**src/rtl/field_accumulator_pkg.sv**
```systemverilog
// field_acc_pkg: shared definitions for the field accumulator slice.
//   acc_state_t    : controller states IDLE / WAIT_IN / ADD / DONE
//   ACC_STATE_BITS : width of the state encoding
// Field parameters (F_NBITS, F_PRIME, F_ADD_CYCLES) normally come from
// field_arith_defs.v; the guarded fallbacks below keep this slice buildable
// on its own and never override an existing definition.
`ifndef F_NBITS
`define F_NBITS 16
`endif
`ifndef F_PRIME
`define F_PRIME 65521
`endif
`ifndef F_ADD_CYCLES
`define F_ADD_CYCLES 3
`endif

package field_acc_pkg;

  localparam int ACC_STATE_BITS = 2;

  typedef enum logic [ACC_STATE_BITS-1:0] {
    IDLE    = 2'd0,
    WAIT_IN = 2'd1,
    ADD     = 2'd2,
    DONE    = 2'd3
  } acc_state_t;

endpackage

```
**src/rtl/field_accumulator_if.sv**
```systemverilog
// field_accumulator_if: input element stream plus held result of the
// field accumulator.
//   in_valid/in_data/in_last/in_ready : element stream (transfer on valid&&ready)
//   out_valid/out_data/out_ready      : accumulated sum, held until taken
//   out_count (FIELD_ACC_COUNT_EN)    : number of elements summed
// Modports: master = stream producer / result consumer, slave = accumulator.
`ifndef F_NBITS
`define F_NBITS 16
`endif

interface field_accumulator_if #(
  parameter int cnt_bits = 16
);

  logic                in_valid;
  logic [`F_NBITS-1:0] in_data;
  logic                in_last;
  logic                in_ready;
  logic                out_valid;
  logic                out_ready;
  logic [`F_NBITS-1:0] out_data;
`ifdef FIELD_ACC_COUNT_EN
  logic [cnt_bits-1:0] out_count;

  modport master (
    output in_valid, in_data, in_last, out_ready,
    input  in_ready, out_valid, out_data, out_count
  );

  modport slave (
    input  in_valid, in_data, in_last, out_ready,
    output in_ready, out_valid, out_data, out_count
  );
`else
  modport master (
    output in_valid, in_data, in_last, out_ready,
    input  in_ready, out_valid, out_data
  );

  modport slave (
    input  in_valid, in_data, in_last, out_ready,
    output in_ready, out_valid, out_data
  );
`endif

endinterface

```
**src/rtl/field_adder.sv**
```systemverilog
// field_adder: multi-cycle modular adder, c = (a + b) mod F_PRIME.
//   clk, rst_n      : clock, synchronous active-low reset (clears the busy pipe)
//   en              : one-cycle start strobe; a and b are sampled with it
//   a, b            : canonical field operands
//   c               : result, held from the sampling edge until the next en
//   ready_pulse     : one-cycle strobe marking c valid
// The strobe is high in the F_ADD_CYCLES-th cycle counting the en cycle as
// the first one, so F_ADD_CYCLES must be at least 2.
`ifndef F_NBITS
`define F_NBITS 16
`endif
`ifndef F_PRIME
`define F_PRIME 65521
`endif
`ifndef F_ADD_CYCLES
`define F_ADD_CYCLES 3
`endif

module field_adder (
  input  logic                clk,
  input  logic                rst_n,
  input  logic                en,
  input  logic [`F_NBITS-1:0] a,
  input  logic [`F_NBITS-1:0] b,
  output logic [`F_NBITS-1:0] c,
  output logic                ready_pulse
);

  localparam int             NB    = `F_NBITS;
  localparam int             LAT   = `F_ADD_CYCLES;
  localparam logic [NB:0]    P_EXT = (NB+1)'(`F_PRIME);

  logic [LAT-2:0] busy_p0;
  logic [NB-1:0]  c_p0;

  // Both operands are below the prime, so one conditional subtraction
  // brings the carry-extended sum back into range.
  function automatic logic [NB-1:0] mod_add(input logic [NB-1:0] x,
                                            input logic [NB-1:0] y);
    logic [NB:0] s;
    s = {1'b0, x} + {1'b0, y};
    if (s >= P_EXT) s = s - P_EXT;
    return s[NB-1:0];
  endfunction

  always_ff @(posedge clk) begin
    if (!rst_n) begin
      busy_p0 <= '0;
    end else begin
      busy_p0[0] <= en;
      for (int i = 1; i < LAT - 1; i++) busy_p0[i] <= busy_p0[i-1];
    end
  end

  always_ff @(posedge clk) begin
    if (en) c_p0 <= mod_add(a, b);
  end

  assign c           = c_p0;
  assign ready_pulse = busy_p0[LAT-2];

endmodule

```
**src/rtl/field_accumulator.sv**
```systemverilog
// field_accumulator: sums a ready/valid stream of field elements mod F_PRIME
// through one serially reused field_adder (iadd) and presents the sum as a
// held result.
//   clk, rst        : clock, synchronous active-high reset
//   bus (slave)     : in_valid/in_data/in_last/in_ready element stream,
//                     out_valid/out_data/out_ready result hand-off,
//                     out_count when FIELD_ACC_COUNT_EN is defined
// Parameter cnt_bits (>= 2): element counter width; a stream that reaches
// 2^cnt_bits-1 elements without in_last is completed as if it were last.
// Optional feature macro: FIELD_ACC_COUNT_EN (adds bus.out_count).
`ifndef F_NBITS
`define F_NBITS 16
`endif

module field_accumulator
  import field_acc_pkg::*;
#(
  parameter int cnt_bits = 16
) (
  input  logic clk,
  input  logic rst,
  field_accumulator_if.slave bus
);

  localparam int                  NB      = `F_NBITS;
  localparam logic [cnt_bits-1:0] CNT_MAX = '1;
  localparam logic [cnt_bits-1:0] CNT_ONE = {{(cnt_bits-1){1'b0}}, 1'b1};

  acc_state_t          state;
  logic [NB-1:0]       acc;
  logic [NB-1:0]       b_opnd;
  logic [cnt_bits-1:0] counter;
  logic [cnt_bits-1:0] cnt_inc;
  logic                last_pend;
  logic                add_en;
  logic                add_pulse;
  logic [NB-1:0]       add_c;
  logic                in_ready_r;
  logic                out_valid_r;
  logic [NB-1:0]       out_data_r;
`ifdef FIELD_ACC_COUNT_EN
  logic [cnt_bits-1:0] out_count_r;
`endif

  // Reaching the counter ceiling ends the stream instead of wrapping.
  function automatic logic cnt_sat(input logic [cnt_bits-1:0] n);
    return n == CNT_MAX;
  endfunction

  assign cnt_inc = counter + 1'b1;

  field_adder iadd (
    .clk         (clk),
    .rst_n       (~rst),
    .en          (add_en),
    .a           (acc),
    .b           (b_opnd),
    .c           (add_c),
    .ready_pulse (add_pulse)
  );

  // Controller: all handshake outputs are registered from the next state,
  // so in_ready has no combinational path from in_valid. Data registers
  // (acc, b_opnd) are only loaded, never reset.
  always_ff @(posedge clk) begin
    if (rst) begin
      state       <= IDLE;
      counter     <= '0;
      last_pend   <= 1'b0;
      add_en      <= 1'b0;
      in_ready_r  <= 1'b0;
      out_valid_r <= 1'b0;
      out_data_r  <= '0;
`ifdef FIELD_ACC_COUNT_EN
      out_count_r <= '0;
`endif
    end else begin
      add_en <= 1'b0;
      unique case (state)
        IDLE: begin
          in_ready_r <= 1'b1;
          if (bus.in_valid && in_ready_r) begin
            // First element bypasses the adder.
            acc     <= bus.in_data;
            counter <= CNT_ONE;
            if (bus.in_last || cnt_sat(CNT_ONE)) begin
              state       <= DONE;
              in_ready_r  <= 1'b0;
              out_valid_r <= 1'b1;
              out_data_r  <= bus.in_data;
`ifdef FIELD_ACC_COUNT_EN
              out_count_r <= CNT_ONE;
`endif
            end else begin
              state <= WAIT_IN;
            end
          end
        end
        WAIT_IN: begin
          if (bus.in_valid) begin
            b_opnd     <= bus.in_data;
            last_pend  <= bus.in_last;
            add_en     <= 1'b1;
            in_ready_r <= 1'b0;
            state      <= ADD;
          end
        end
        ADD: begin
          if (add_pulse) begin
            acc     <= add_c;
            counter <= cnt_inc;
            if (last_pend || cnt_sat(cnt_inc)) begin
              state       <= DONE;
              out_valid_r <= 1'b1;
              out_data_r  <= add_c;
`ifdef FIELD_ACC_COUNT_EN
              out_count_r <= cnt_inc;
`endif
            end else begin
              state      <= WAIT_IN;
              in_ready_r <= 1'b1;
            end
          end
        end
        DONE: begin
          if (bus.out_ready) begin
            out_valid_r <= 1'b0;
            in_ready_r  <= 1'b1;
            state       <= IDLE;
          end
        end
      endcase
    end
  end

  assign bus.in_ready  = in_ready_r;
  assign bus.out_valid = out_valid_r;
  assign bus.out_data  = out_data_r;
`ifdef FIELD_ACC_COUNT_EN
  assign bus.out_count = out_count_r;
`endif

endmodule
```
**src/flat_wrapper.sv**
```systemverilog
// flat-port wrapper written by rule: the top's interface ports become plain ports
module field_accumulator_flat import field_acc_pkg::*;
#(
  parameter int cnt_bits = 16
)
  (clk, rst, bus_in_valid, bus_in_data, bus_in_last, bus_out_ready, bus_in_ready, bus_out_valid, bus_out_data);
  field_accumulator_if #(.cnt_bits(cnt_bits)) bus_i ();
  input  logic clk;
  input  logic rst;
  input wire logic [$bits(bus_i.in_valid)-1:0] bus_in_valid;
  input wire logic [$bits(bus_i.in_data)-1:0] bus_in_data;
  input wire logic [$bits(bus_i.in_last)-1:0] bus_in_last;
  input wire logic [$bits(bus_i.out_ready)-1:0] bus_out_ready;
  output wire logic [$bits(bus_i.in_ready)-1:0] bus_in_ready;
  output wire logic [$bits(bus_i.out_valid)-1:0] bus_out_valid;
  output wire logic [$bits(bus_i.out_data)-1:0] bus_out_data;
  assign bus_i.in_valid = bus_in_valid;
  assign bus_i.in_data = bus_in_data;
  assign bus_i.in_last = bus_in_last;
  assign bus_i.out_ready = bus_out_ready;
  assign bus_in_ready = bus_i.in_ready;
  assign bus_out_valid = bus_i.out_valid;
  assign bus_out_data = bus_i.out_data;
  field_accumulator #(.cnt_bits(cnt_bits)) u_core (.clk(clk), .rst(rst), .bus(bus_i));
endmodule
```
**config.mk**
```make
export PLATFORM = ihp-sg13g2
export DESIGN_NAME = field_accumulator_flat
export DESIGN_NICKNAME = d
export VERILOG_FILES = /design/src/rtl/field_accumulator_pkg.sv /design/src/rtl/field_accumulator_if.sv /design/src/rtl/field_adder.sv /design/src/rtl/field_accumulator.sv /design/src/flat_wrapper.sv
export SDC_FILE = /design/constraint.sdc
export NUM_CORES = 1
export LEC_CHECK = 0
export ABC_CLOCK_PERIOD_IN_PS = 2100
export BUFFER_PORTS_ARGS = -buffer_cell sg13g2_buf_2
export CAP_MARGIN = 15
export CORE_MARGIN = 20
export CORE_UTILIZATION = 55
export DETAILED_ROUTE_END_ITERATION = 8
export PLACE_DENSITY = 0.78
export SYNTH_ARGS = -nofsm -noshare
export SYNTH_HDL_FRONTEND = slang
export SYNTH_SLANG_ARGS = --single-unit
```
**constraint.sdc**
```tcl
create_clock -name clk -period 2.1 [get_ports clk]
set_clock_uncertainty 0.15 [all_clocks]
set_input_delay 0.42 -clock clk [delete_from_list [all_inputs] [get_ports clk]]
set_output_delay 0.42 -clock clk [all_outputs]
set_load 0.1 [all_outputs]
```
==> results of run 1 <==
## through the flow
stage	setup TNS, ns	std cells	total power [µW]	hold WS [ns]
floorplan	-0.0683	748	4730	0.0964
global placement	-0.266	858	5250	0.103
detailed placement	-1.45	858	5350	0.114
CTS	-0.794	915	6610	0.0875
global route	-3.84	926	7160	0.0778
finish	-1.83	926	6810	0.102
## state kept, by name, indices dropped and copies added, names as in the netlist
| signal | count |
|---|---|
| u_core.acc | 16 |
| u_core.add_en | 1 |
| u_core.b_opnd | 16 |
| u_core.bus.in_ready | 1 |
| u_core.bus.out_data | 16 |
| u_core.bus.out_valid | 1 |
| u_core.counter | 16 |
| u_core.iadd.busy_p0 | 2 |
| u_core.iadd.c | 16 |
| u_core.last_pend | 1 |
| u_core.state | 2 |
## timing repair
action	in CTS	in global routing
setup endpoints to repair	16	31
setup buffers	32	13
cloned	0	0
hold buffers	0	0
pin swaps	28	19
gates resized for setup	31	35
## power breakdown
part           internal (µW)  switching (µW)  total, µW
combinational           1260            1500       2760
sequential              2790             224       3020
clock                    586             445       1030
## synth_stat cells
cell       n
nand2b_1  13
nand4_1    7
or4_1      3
a21o_1     9
o21ai_1   47
xnor2_1   27
buf_2      8
a21oi_1   46
buf_1     30
nor4_1     8
a22oi_1   16
inv_1     19
mux2_1    60
nand3b_1   4
dfrbpq_1  88
a221oi_1   9
nor2_1    96
nor3_1    30
buf_4     10
nor2b_1   11
or2_1      7
buf_8      3
nor2_2     4
and2_1    15
tiehi      1
nand3_1   17
nor3_2     1
and3_1     9
nand2_1   40
a21oi_2    3
and4_1     5
or3_1      1
nor4_2     1
xor2_1    13
## metal layers
metal   vias to the layer above  share of wire
Metal1                     2793              -
Metal2                     2475           0.54
Metal3                      218           0.40
Metal4                        2          0.055
Metal5                        -        0.00038
## path summary, 6_finish.rpt
path / cells after the start / slack [ns] / from / end
hold reg to reg: 1 / 0.13 / u_core.iadd.busy_p0[0] / u_core.iadd.busy_p0[1]
setup reg to reg: 15 / -0.18 / u_core.acc[1] / u_core.iadd.c[13]
setup / recovery: 15 / -0.18 / u_core.acc[1] / u_core.iadd.c[13]
hold / removal: 3 / 0.10 / bus_in_data[5] / u_core.b_opnd[5]
## cells in the final DEF (no fill, tap or decap), drive strengths merged, types with 9 or more instances in the layout
cell	n
a21o	9
nand3	17
o21ai	47
xnor2	27
nor2b	11
nor2	100
buf	221
nor3	31
tiehi	88
nand2	40
nor4	9
and2	15
inv	27
xor2	13
a21oi	49
dfrbpq	88
a221oi	9
nand2b	13
a22oi	16
mux2	60
and3	9
## cells by family after synthesis
logic type | count (synthesis)
AND/OR/NAND/NOR | 272
XOR/XNOR | 40
multiplexers | 60
AO/OA/AOI/OAI | 130
flip-flops | 88
buffers and inverters | 70
other | 1
## area by class of cell
class,instances,area (µm²),area share
clock buffers,17,392,0.0308
clock inverters,8,43.5,0.00342
inverters,19,103,0.00812
multi-input cells,502,5500,0.432
flip-flops and latches,88,4340,0.341
tie cells,88,639,0.0501
repair buffers,204,1720,0.135
## critical path: cells and delay by family, from the launching register on
family	cells	cell delay, ns
compound gates	6	0.63
simple gates	5	0.72
flops	1	0.20
buf+inv	4	0.43
==> impl_metrics.json, run 1 <==
{
  "wire_per_inst_um": 22.8,
  "die_area_mm2": 0.0312,
  "cts.sinks": 88,
  "core_mm2": 0.0180,
  "finalCritPeriodShare": 1.08,
  "maxSlewViolCount": 0,
  "ant_nets": 0,
  "grt_pass1_vias": 5309,
  "grt_antenna_before_repair": 0,
  "crit_path_cell_trace": "buf_2 > a21o_1 > a221oi_1 > buf_1 > or3_1 > a21oi_2 > or2_1 > nor4_2 > and4_1 > a22oi_1 > buf_1 > nor3_2 > buf_1 > a21oi_2 > o21ai_1",
  "leakage_uw": 0.408,
  "diodes": 0,
  "start_util": 0.570,
  "endpoint_kind": "register",
  "yosysTopAreaCell": "dfrbpq_1",
  "cp.arrival_ns": 2.33,
  "ctsLongestPathBuffers": 2,
  "cp_common_cell": "buf_1",
  "grt_util_metal2": 0.245,
  "fin_ws_ns": -0.175,
  "routed_via_density": 5.93,
  "worstSkewPairLatency_ns": 0.34,
  "vias": 5488,
  "synth.mux.area_fraction": 0.106,
  "max_slew_margin": 0.894,
  "post-route-drc-count": 0,
  "path_clk_slew_ns": 0.04,
  "wl_metal4_um": 1170,
  "hp-class": "in -> reg",
  "post_dp_cell_area_mm2": 0.0117,
  "synth-simple-area-share": 0.231,
  "syn_area_per_cell_um2": 15.5,
  "final_cell_area_mm2": 0.0127,
  "grt_pass1_wl_um": 33100,
  "hpwl_um": 15700,
  "use_metal3": 0.131,
  "status": "finished with violations",
  "grt_max_degree": 17,
  "yosysUniqueCellTypes": 34,
  "clockRootBuffer": "buf_4",
  "synth-seq-cells": 88,
  "rsz0062_at_grt": "true",
  "ys_warn_count": 1,
  "dr_wl_metal3_um": 8490,
  "drv_fanout": 1,
  "die_w_um": 177,
  "slowest_delay_ns": 0.20,
  "tightest_slew_ns": 0.267,
  "cp_max_fo": 5,
  "nNetsFinal": 941,
  "post-route-util": 0.706,
  "synth_top_area_frac": 0.420,
  "p_per_area_mw_per_mm2": 535,
  "nWellTaps": 0,
  "dp_slack_ns": -0.150,
  "grtUsageTotal": 0.0911,
  "setup_viol": 16,
  "wl_metal2_um": 11400,
  "critPathKind": "reg -> reg",
  "netlist_instances": 661,
  "synth_area_leaders": "dfrbpq_1 42%, mux2_1 11%, nor2_1 6.8%",
  "drt_iter0_markers": 446,
  "synth_seq_area_share": 0.420,
  "rows": 35,
  "violations": "fanout limit, setup timing",
  "totalWireLength_um": 21100,
  "grtUsagemetal4": 0.00220,
  "numPortBuffers": 38,
  "ir_drop_mv": 6.30,
  "cts_tree": "done",
  "synthXorXnorAreaFrac": 0.0565,
  "max-cap-violations": 0,
  "synth_compound_area_frac": 0.127,
  "cp-start-kind": "register",
  "dr.pass1.iters": 7,
  "htreeDepth": 4,
  "globalplace.congestion": 0.508,
  "fmax_ghz": 0.440,
  "synth_comb_area_leader": "simple AND/OR/NAND/NOR gates",
  "grt-busiest-layer": "Metal2",
  "critical_path_required_ns": 2.15,
  "final.fill_count": 839,
  "cts_buffers": 17,
  "syn_to_final_growth_pct": 24.0,
  "hold_viol_final": 0,
  "crit_slowest_cell": "dfrbpq_2",
  "die_height_um": 177,
  "drive_gt1_frac": 0.145,
  "overflow": 0,
  "ioPinCount": 39,
  "netlist_area_mm2": 0.0103,
  "fin_crit_ns": 2.28
}
Note: power is estimated with default switching activity, not from simulation.
==> inputs of run 2 (changes only) <==
Settings changed: ABC_CLOCK_PERIOD_IN_PS 2100 to 2700, CORE_UTILIZATION 55 to 61, PLACE_DENSITY 0.78 to 0.82.
Clock period 2.1 ns to 2.7 ns, I/O delays scaled along.
==> run 2 against run 1 <==
Net effect:
- the flow finishes with violations (fanout limit)
- worst setup slack gained 0.33 ns
- cell count shrank 13%
- utilization grew 0.74 points
- maximum frequency shrank 11%
- sequential power shrank 21%
- highest routed layer is now Metal4
- register-to-register slack gained 0.33 ns
- largest cell class unchanged
- clock power shrank 23%
==> impl_metrics.json, run 2 (same netlist as run 1, synthesis figures left out) <==
{
  "max-cap-violations": 0,
  "grt-busiest-layer": "Metal2",
  "die_w_um": 170,
  "finalCritPeriodShare": 0.943,
  "vias": 4986,
  "cp-start-kind": "register",
  "grt_util_metal2": 0.242,
  "cts.sinks": 88,
  "use_metal3": 0.136,
  "final_cell_mix": "96 x nor2_1, 88 x dfrbpq_1, 88 x tiehi",
  "ant_nets": 0,
  "violations": "fanout limit",
  "drive_gt1_frac": 0.0867,
  "ir_drop_mv": 7.27,
  "syn_to_final_growth_pct": 12.3,
  "cp_max_fo": 8,
  "core_mm2": 0.0162,
  "maxSlewViolCount": 0,
  "status": "finished with violations",
  "post-route-drc-count": 0,
  "die_area_mm2": 0.0288,
  "ioPinCount": 39,
  "globalplace.congestion": 0.492,
  "dr.pass1.iters": 5,
  "cts_tree": "done",
  "routed_via_density": 6.18,
  "nNetsFinal": 822,
  "fmax_ghz": 0.393,
  "switchingPower_uw": 1510,
  "nWellTaps": 0,
  "p_int_uw": 3310,
  "fin_crit_ns": 2.55,
  "final_common_cell": "nor2_1",
  "max_slew_margin": 0.769,
  "clockRootBuffer": "buf_4",
  "diodes": 0,
  "grt_pass1_vias": 4850,
  "leakage_uw": 0.353,
  "p_comb_frac": 0.341,
  "seqPwrFrac": 0.493,
  "worstSkewPairLatency_ns": 0.34,
  "hpwl_um": 15000,
  "setup_tns_ns": 0,
  "p_per_area_mw_per_mm2": 418,
  "hp-class": "reg -> reg",
  "endpoint_kind": "register",
  "drv_fanout": 1,
  "ctsLongestPathBuffers": 2,
  "tightest_slew_ns": 0.579,
  "cp.arrival_ns": 2.61,
  "setup_viol": 0,
  "grtUsagemetal4": 0.00112,
  "numPortBuffers": 38,
  "grt_antenna_before_repair": 0,
  "rsz0062_at_grt": "false",
  "wire_per_inst_um": 23.3,
  "grt_max_degree": 17,
  "grtUsageTotal": 0.0915,
  "totalWireLength_um": 18800,
  "overflow": 0,
  "drt_iter0_markers": 345,
  "path_clk_slew_ns": 0.04,
  "critical_path_required_ns": 2.76,
  "layout.cells.non_filler": 807,
  "place_inst": 778,
  "htreeDepth": 4,
  "power_uw": 4820,
  "hold_buffers": 0,
  "final.fill_count": 747,
  "final_cell_area_mm2": 0.0115,
  "start_util": 0.635,
  "grt_pass1_wl_um": 30600,
  "p_sw_frac": 0.313,
  "die_height_um": 170,
  "clkPwrFrac": 0.166,
  "hold_viol_final": 0,
  "critPathKind": "reg -> reg",
  "rows": 33,
  "post_dp_cell_area_mm2": 0.0111,
  "cts_buffers": 17
}
[run 2: cell count changes in the layout (fill, tap and decap cells not counted), moves of 9 or more]
cell / change
dfrbpq_1: +16
buf_2: -17
dfrbpq_2: -16
a21oi_1: +9
buf_1: -94
a21oi_2: -9
[run 2: layer usage]
metal   wire, µm  vias to the layer above
Metal5         0                        -
Metal4       916                        0
Metal3      7770                      179
Metal2     10100                     2259
Metal1         -                     2548
[run 2: final timing paths]
kind / slack, ns / start / cells after the start / end
setup reg to reg: 0.15 / u_core.b_opnd[0] / 12 / u_core.iadd.c[1]
hold / removal: 0.11 / u_core.iadd.busy_p0[0] / 1 / u_core.iadd.busy_p0[1]
setup / recovery: 0.15 / u_core.b_opnd[0] / 12 / u_core.iadd.c[1]
hold reg to reg: 0.11 / u_core.iadd.busy_p0[0] / 1 / u_core.iadd.busy_p0[1]
[run 2: final cells by class]
type / instances / area [µm²] / share of cell area
clock buffers: 17 / 392 / 0.0340
clock inverters: 8 / 43.5 / 0.00377
inverters: 19 / 103 / 0.00897
multi-input cells: 502 / 5350 / 0.464
flip-flops and latches: 88 / 4310 / 0.374
tie cells: 88 / 639 / 0.0554
repair buffers: 85 / 700 / 0.0607
[run 2: critical path, cell delays in order, from the launching register on]
cell and delay (ns):
dfrbpq_1 0.26, a22oi_1 0.09, or4_1 0.26, nand4_1 0.15
a221oi_1 0.11, or4_1 0.30, nor4_1 0.22, and4_2 0.27
buf_1 0.13, a21oi_2 0.13, mux2_1 0.17, xnor2_1 0.10
a21oi_1 0.08
[run 2: power groups by stage]
| stage | logic, µW | registers, µW | clock network, µW |
|---|---|---|---|
| 2_1_floorplan | 1350 | 2320 | 0 |
| 3_3_place_gp | 1520 | 2380 | 0 |
| 3_5_place_dp | 1580 | 2390 | 0 |
| 4_1_cts | 1590 | 2380 | 813 |
| 5_1_grt | 1790 | 2410 | 864 |
| 6_report | 1640 | 2380 | 798 |
[run 2: stage by stage]
stage,setup WS [ns],util,hold WS [ns]
global route,0.0230,0.714,0.129
global placement,0.241,0.684,0.103
detailed placement,0.157,0.684,0.104
CTS,0.131,0.711,0.115
floorplan,0.448,-,0.0964
finish,0.155,0.714,0.111
[run 2: what timing repair did]
action / in CTS / in global routing
resized for setup: 0 / 2
setup buffers: 0 / 4
setup endpoints to repair: 0 / 10
==> inputs of run 3 (changes only) <==
Settings changed: CORE_UTILIZATION 61 to 62, PLACE_DENSITY 0.82 to 0.83.
==> run 3 against run 2 <==
Net effect:
- the run still ends with fanout limit unresolved
- clock power is 0.9% higher
- die area is 1.2% lower
- worst setup slack got worse by 0.020 ns
- critical path depth did not move
- critical path type unchanged
- largest power group unchanged
- highest routed layer is now Metal5
==> impl_metrics.json, run 3 (same netlist as run 1, synthesis figures left out) <==
{
  "status": "finished with violations",
  "violations": "fanout limit",
  "fin_ws_ns": 0.135,
  "cp.arrival_ns": 2.63,
  "max_slew_margin": 0.808,
  "cp_num_buf_inv": 1,
  "cts_buffers": 17,
  "grt_antenna_before_repair": 0,
  "p_sw_frac": 0.311,
  "fin_crit_ns": 2.57,
  "die_area_mm2": 0.0285,
  "numPortBuffers": 38,
  "hold_viol_final": 0,
  "multi_input_area_mm2": 0.00537,
  "ant_nets": 0,
  "core_mm2": 0.0160,
  "setup_tns_ns": 0,
  "wire_per_inst_um": 23.2,
  "ir_drop_mv": 3.45,
  "clockRootBuffer": "buf_4",
  "cp_num_cells": 12,
  "grtUsageTotal": 0.0898,
  "switchingPower_uw": 1500,
  "post-route-drc-count": 0,
  "rows": 33,
  "slowest_delay_ns": 0.28,
  "post_dp_cell_area_mm2": 0.0110,
  "path_clk_slew_ns": 0.04,
  "totalWireLength_um": 18700,
  "start_util": 0.643,
  "setup_viol": 0,
  "die_w_um": 169,
  "clkPwrFrac": 0.167,
  "nWellTaps": 0,
  "seq_area_mm2": 0.00431,
  "drv_fanout": 1,
  "drt_iter0_markers": 289,
  "overflow": 0,
  "cp_top_family": "simple AND/OR/NAND/NOR gates",
  "ctsLongestPathBuffers": 2,
  "p_per_area_mw_per_mm2": 418,
  "critical_path_required_ns": 2.76,
  "hpwl_um": 14600,
  "dp_slack_ns": 0.130,
  "cts_tree": "done",
  "leakage_uw": 0.341,
  "htreeDepth": 4,
  "diodes": 0,
  "cp-start-kind": "register",
  "final.fill_count": 746,
  "nNetsFinal": 819,
  "grt_max_degree": 17,
  "max-cap-violations": 0,
  "wl_metal2_um": 10000,
  "finalCritPeriodShare": 0.950,
  "final_cell_area_mm2": 0.0115,
  "cts.sinks": 88,
  "post-route-util": 0.721,
  "globalplace.congestion": 0.490,
  "hold_buffers": 0,
  "reg2reg_depth": 12,
  "routed_via_density": 6.19,
  "drive_gt1_frac": 0.0846,
  "wl_metal4_um": 1080,
  "die_height_um": 169,
  "maxSlewViolCount": 0,
  "syn_to_final_growth_pct": 12.2,
  "grt_pass1_vias": 4779,
  "hp-class": "reg -> reg",
  "p_comb_frac": 0.341,
  "p_int_uw": 3310,
  "worstHoldPathCells": 1,
  "dr_wl_metal3_um": 7580,
  "cp_max_fo": 7,
  "vias": 4980,
  "crit_path_cell_trace": "a22oi_1 > or4_1 > nand4_1 > a221oi_1 > or4_1 > nor4_2 > and4_1 > buf_1 > a21o_1 > a21oi_1 > a221oi_1 > o21ai_1",
  "ioPinCount": 39,
  "layout.cells.non_filler": 804,
  "final_common_cell": "nor2_1",
  "worstSkewPairLatency_ns": 0.34,
  "ff2ff_setup_slack_ns": 0.13,
  "seqPwrFrac": 0.492,
  "place_inst": 777,
  "tightest_slew_ns": 0.481,
  "final_cell_mix": "95 x nor2_1, 88 x dfrbpq_1, 88 x tiehi",
  "crit_slowest_cell": "or4_1",
  "critPathKind": "reg -> reg",
  "dr.pass1.iters": 5,
  "grt_pass1_wl_um": 29900,
  "endpoint_kind": "register",
  "fmax_ghz": 0.390
}
run 3: final timing paths:
| check | from | end |
|---|---|---|
| max reg2reg | u_core.b_opnd[1] | u_core.iadd.c[5] |
| min reg2reg | u_core.iadd.busy_p0[0] | u_core.iadd.busy_p0[1] |
| min | u_core.iadd.busy_p0[0] | u_core.iadd.busy_p0[1] |
| max | u_core.b_opnd[1] | u_core.iadd.c[5] |
run 3: metrics by stage:
| stage | hold WS, ns | power [µW] |
|---|---|---|
| final | 0.125 | 4810 |
| after global routing | 0.141 | 5040 |
| after CTS | 0.127 | 4780 |
| after detailed placement | 0.107 | 3970 |
| after global placement | 0.108 | 3890 |
| after floorplan | 0.0964 | 3670 |
run 3: layout make-up:
type | count | share of cell area
multi-input cells | 502 | 0.466
repair buffers | 82 | 0.0578
clock inverters | 8 | 0.00378
flip-flops and latches | 88 | 0.374
tie cells | 88 | 0.0554
inverters | 19 | 0.00898
clock buffers | 17 | 0.0340
run 3: what timing repair did:
action / CTS / global route
setup endpoints to repair: 0 / 5
setup buffers: 0 / 2
gates resized for setup: 0 / 3
run 3: metal layers:
metal	vias to the layer above	GRT usage	share of wire
Metal4	4	0.00321	0.058
Metal5	-	0	0.0010
Metal1	2548	-	-
Metal2	2234	0.241	0.54
Metal3	194	0.129	0.41
run 3: power by group through the flow:
stage | clock network, µW | logic, µW | registers (µW)
2_1_floorplan | 0 | 1350 | 2320
3_3_place_gp | 0 | 1530 | 2360
3_5_place_dp | 0 | 1580 | 2380
4_1_cts | 818 | 1600 | 2360
5_1_grt | 866 | 1780 | 2400
6_report | 805 | 1640 | 2370
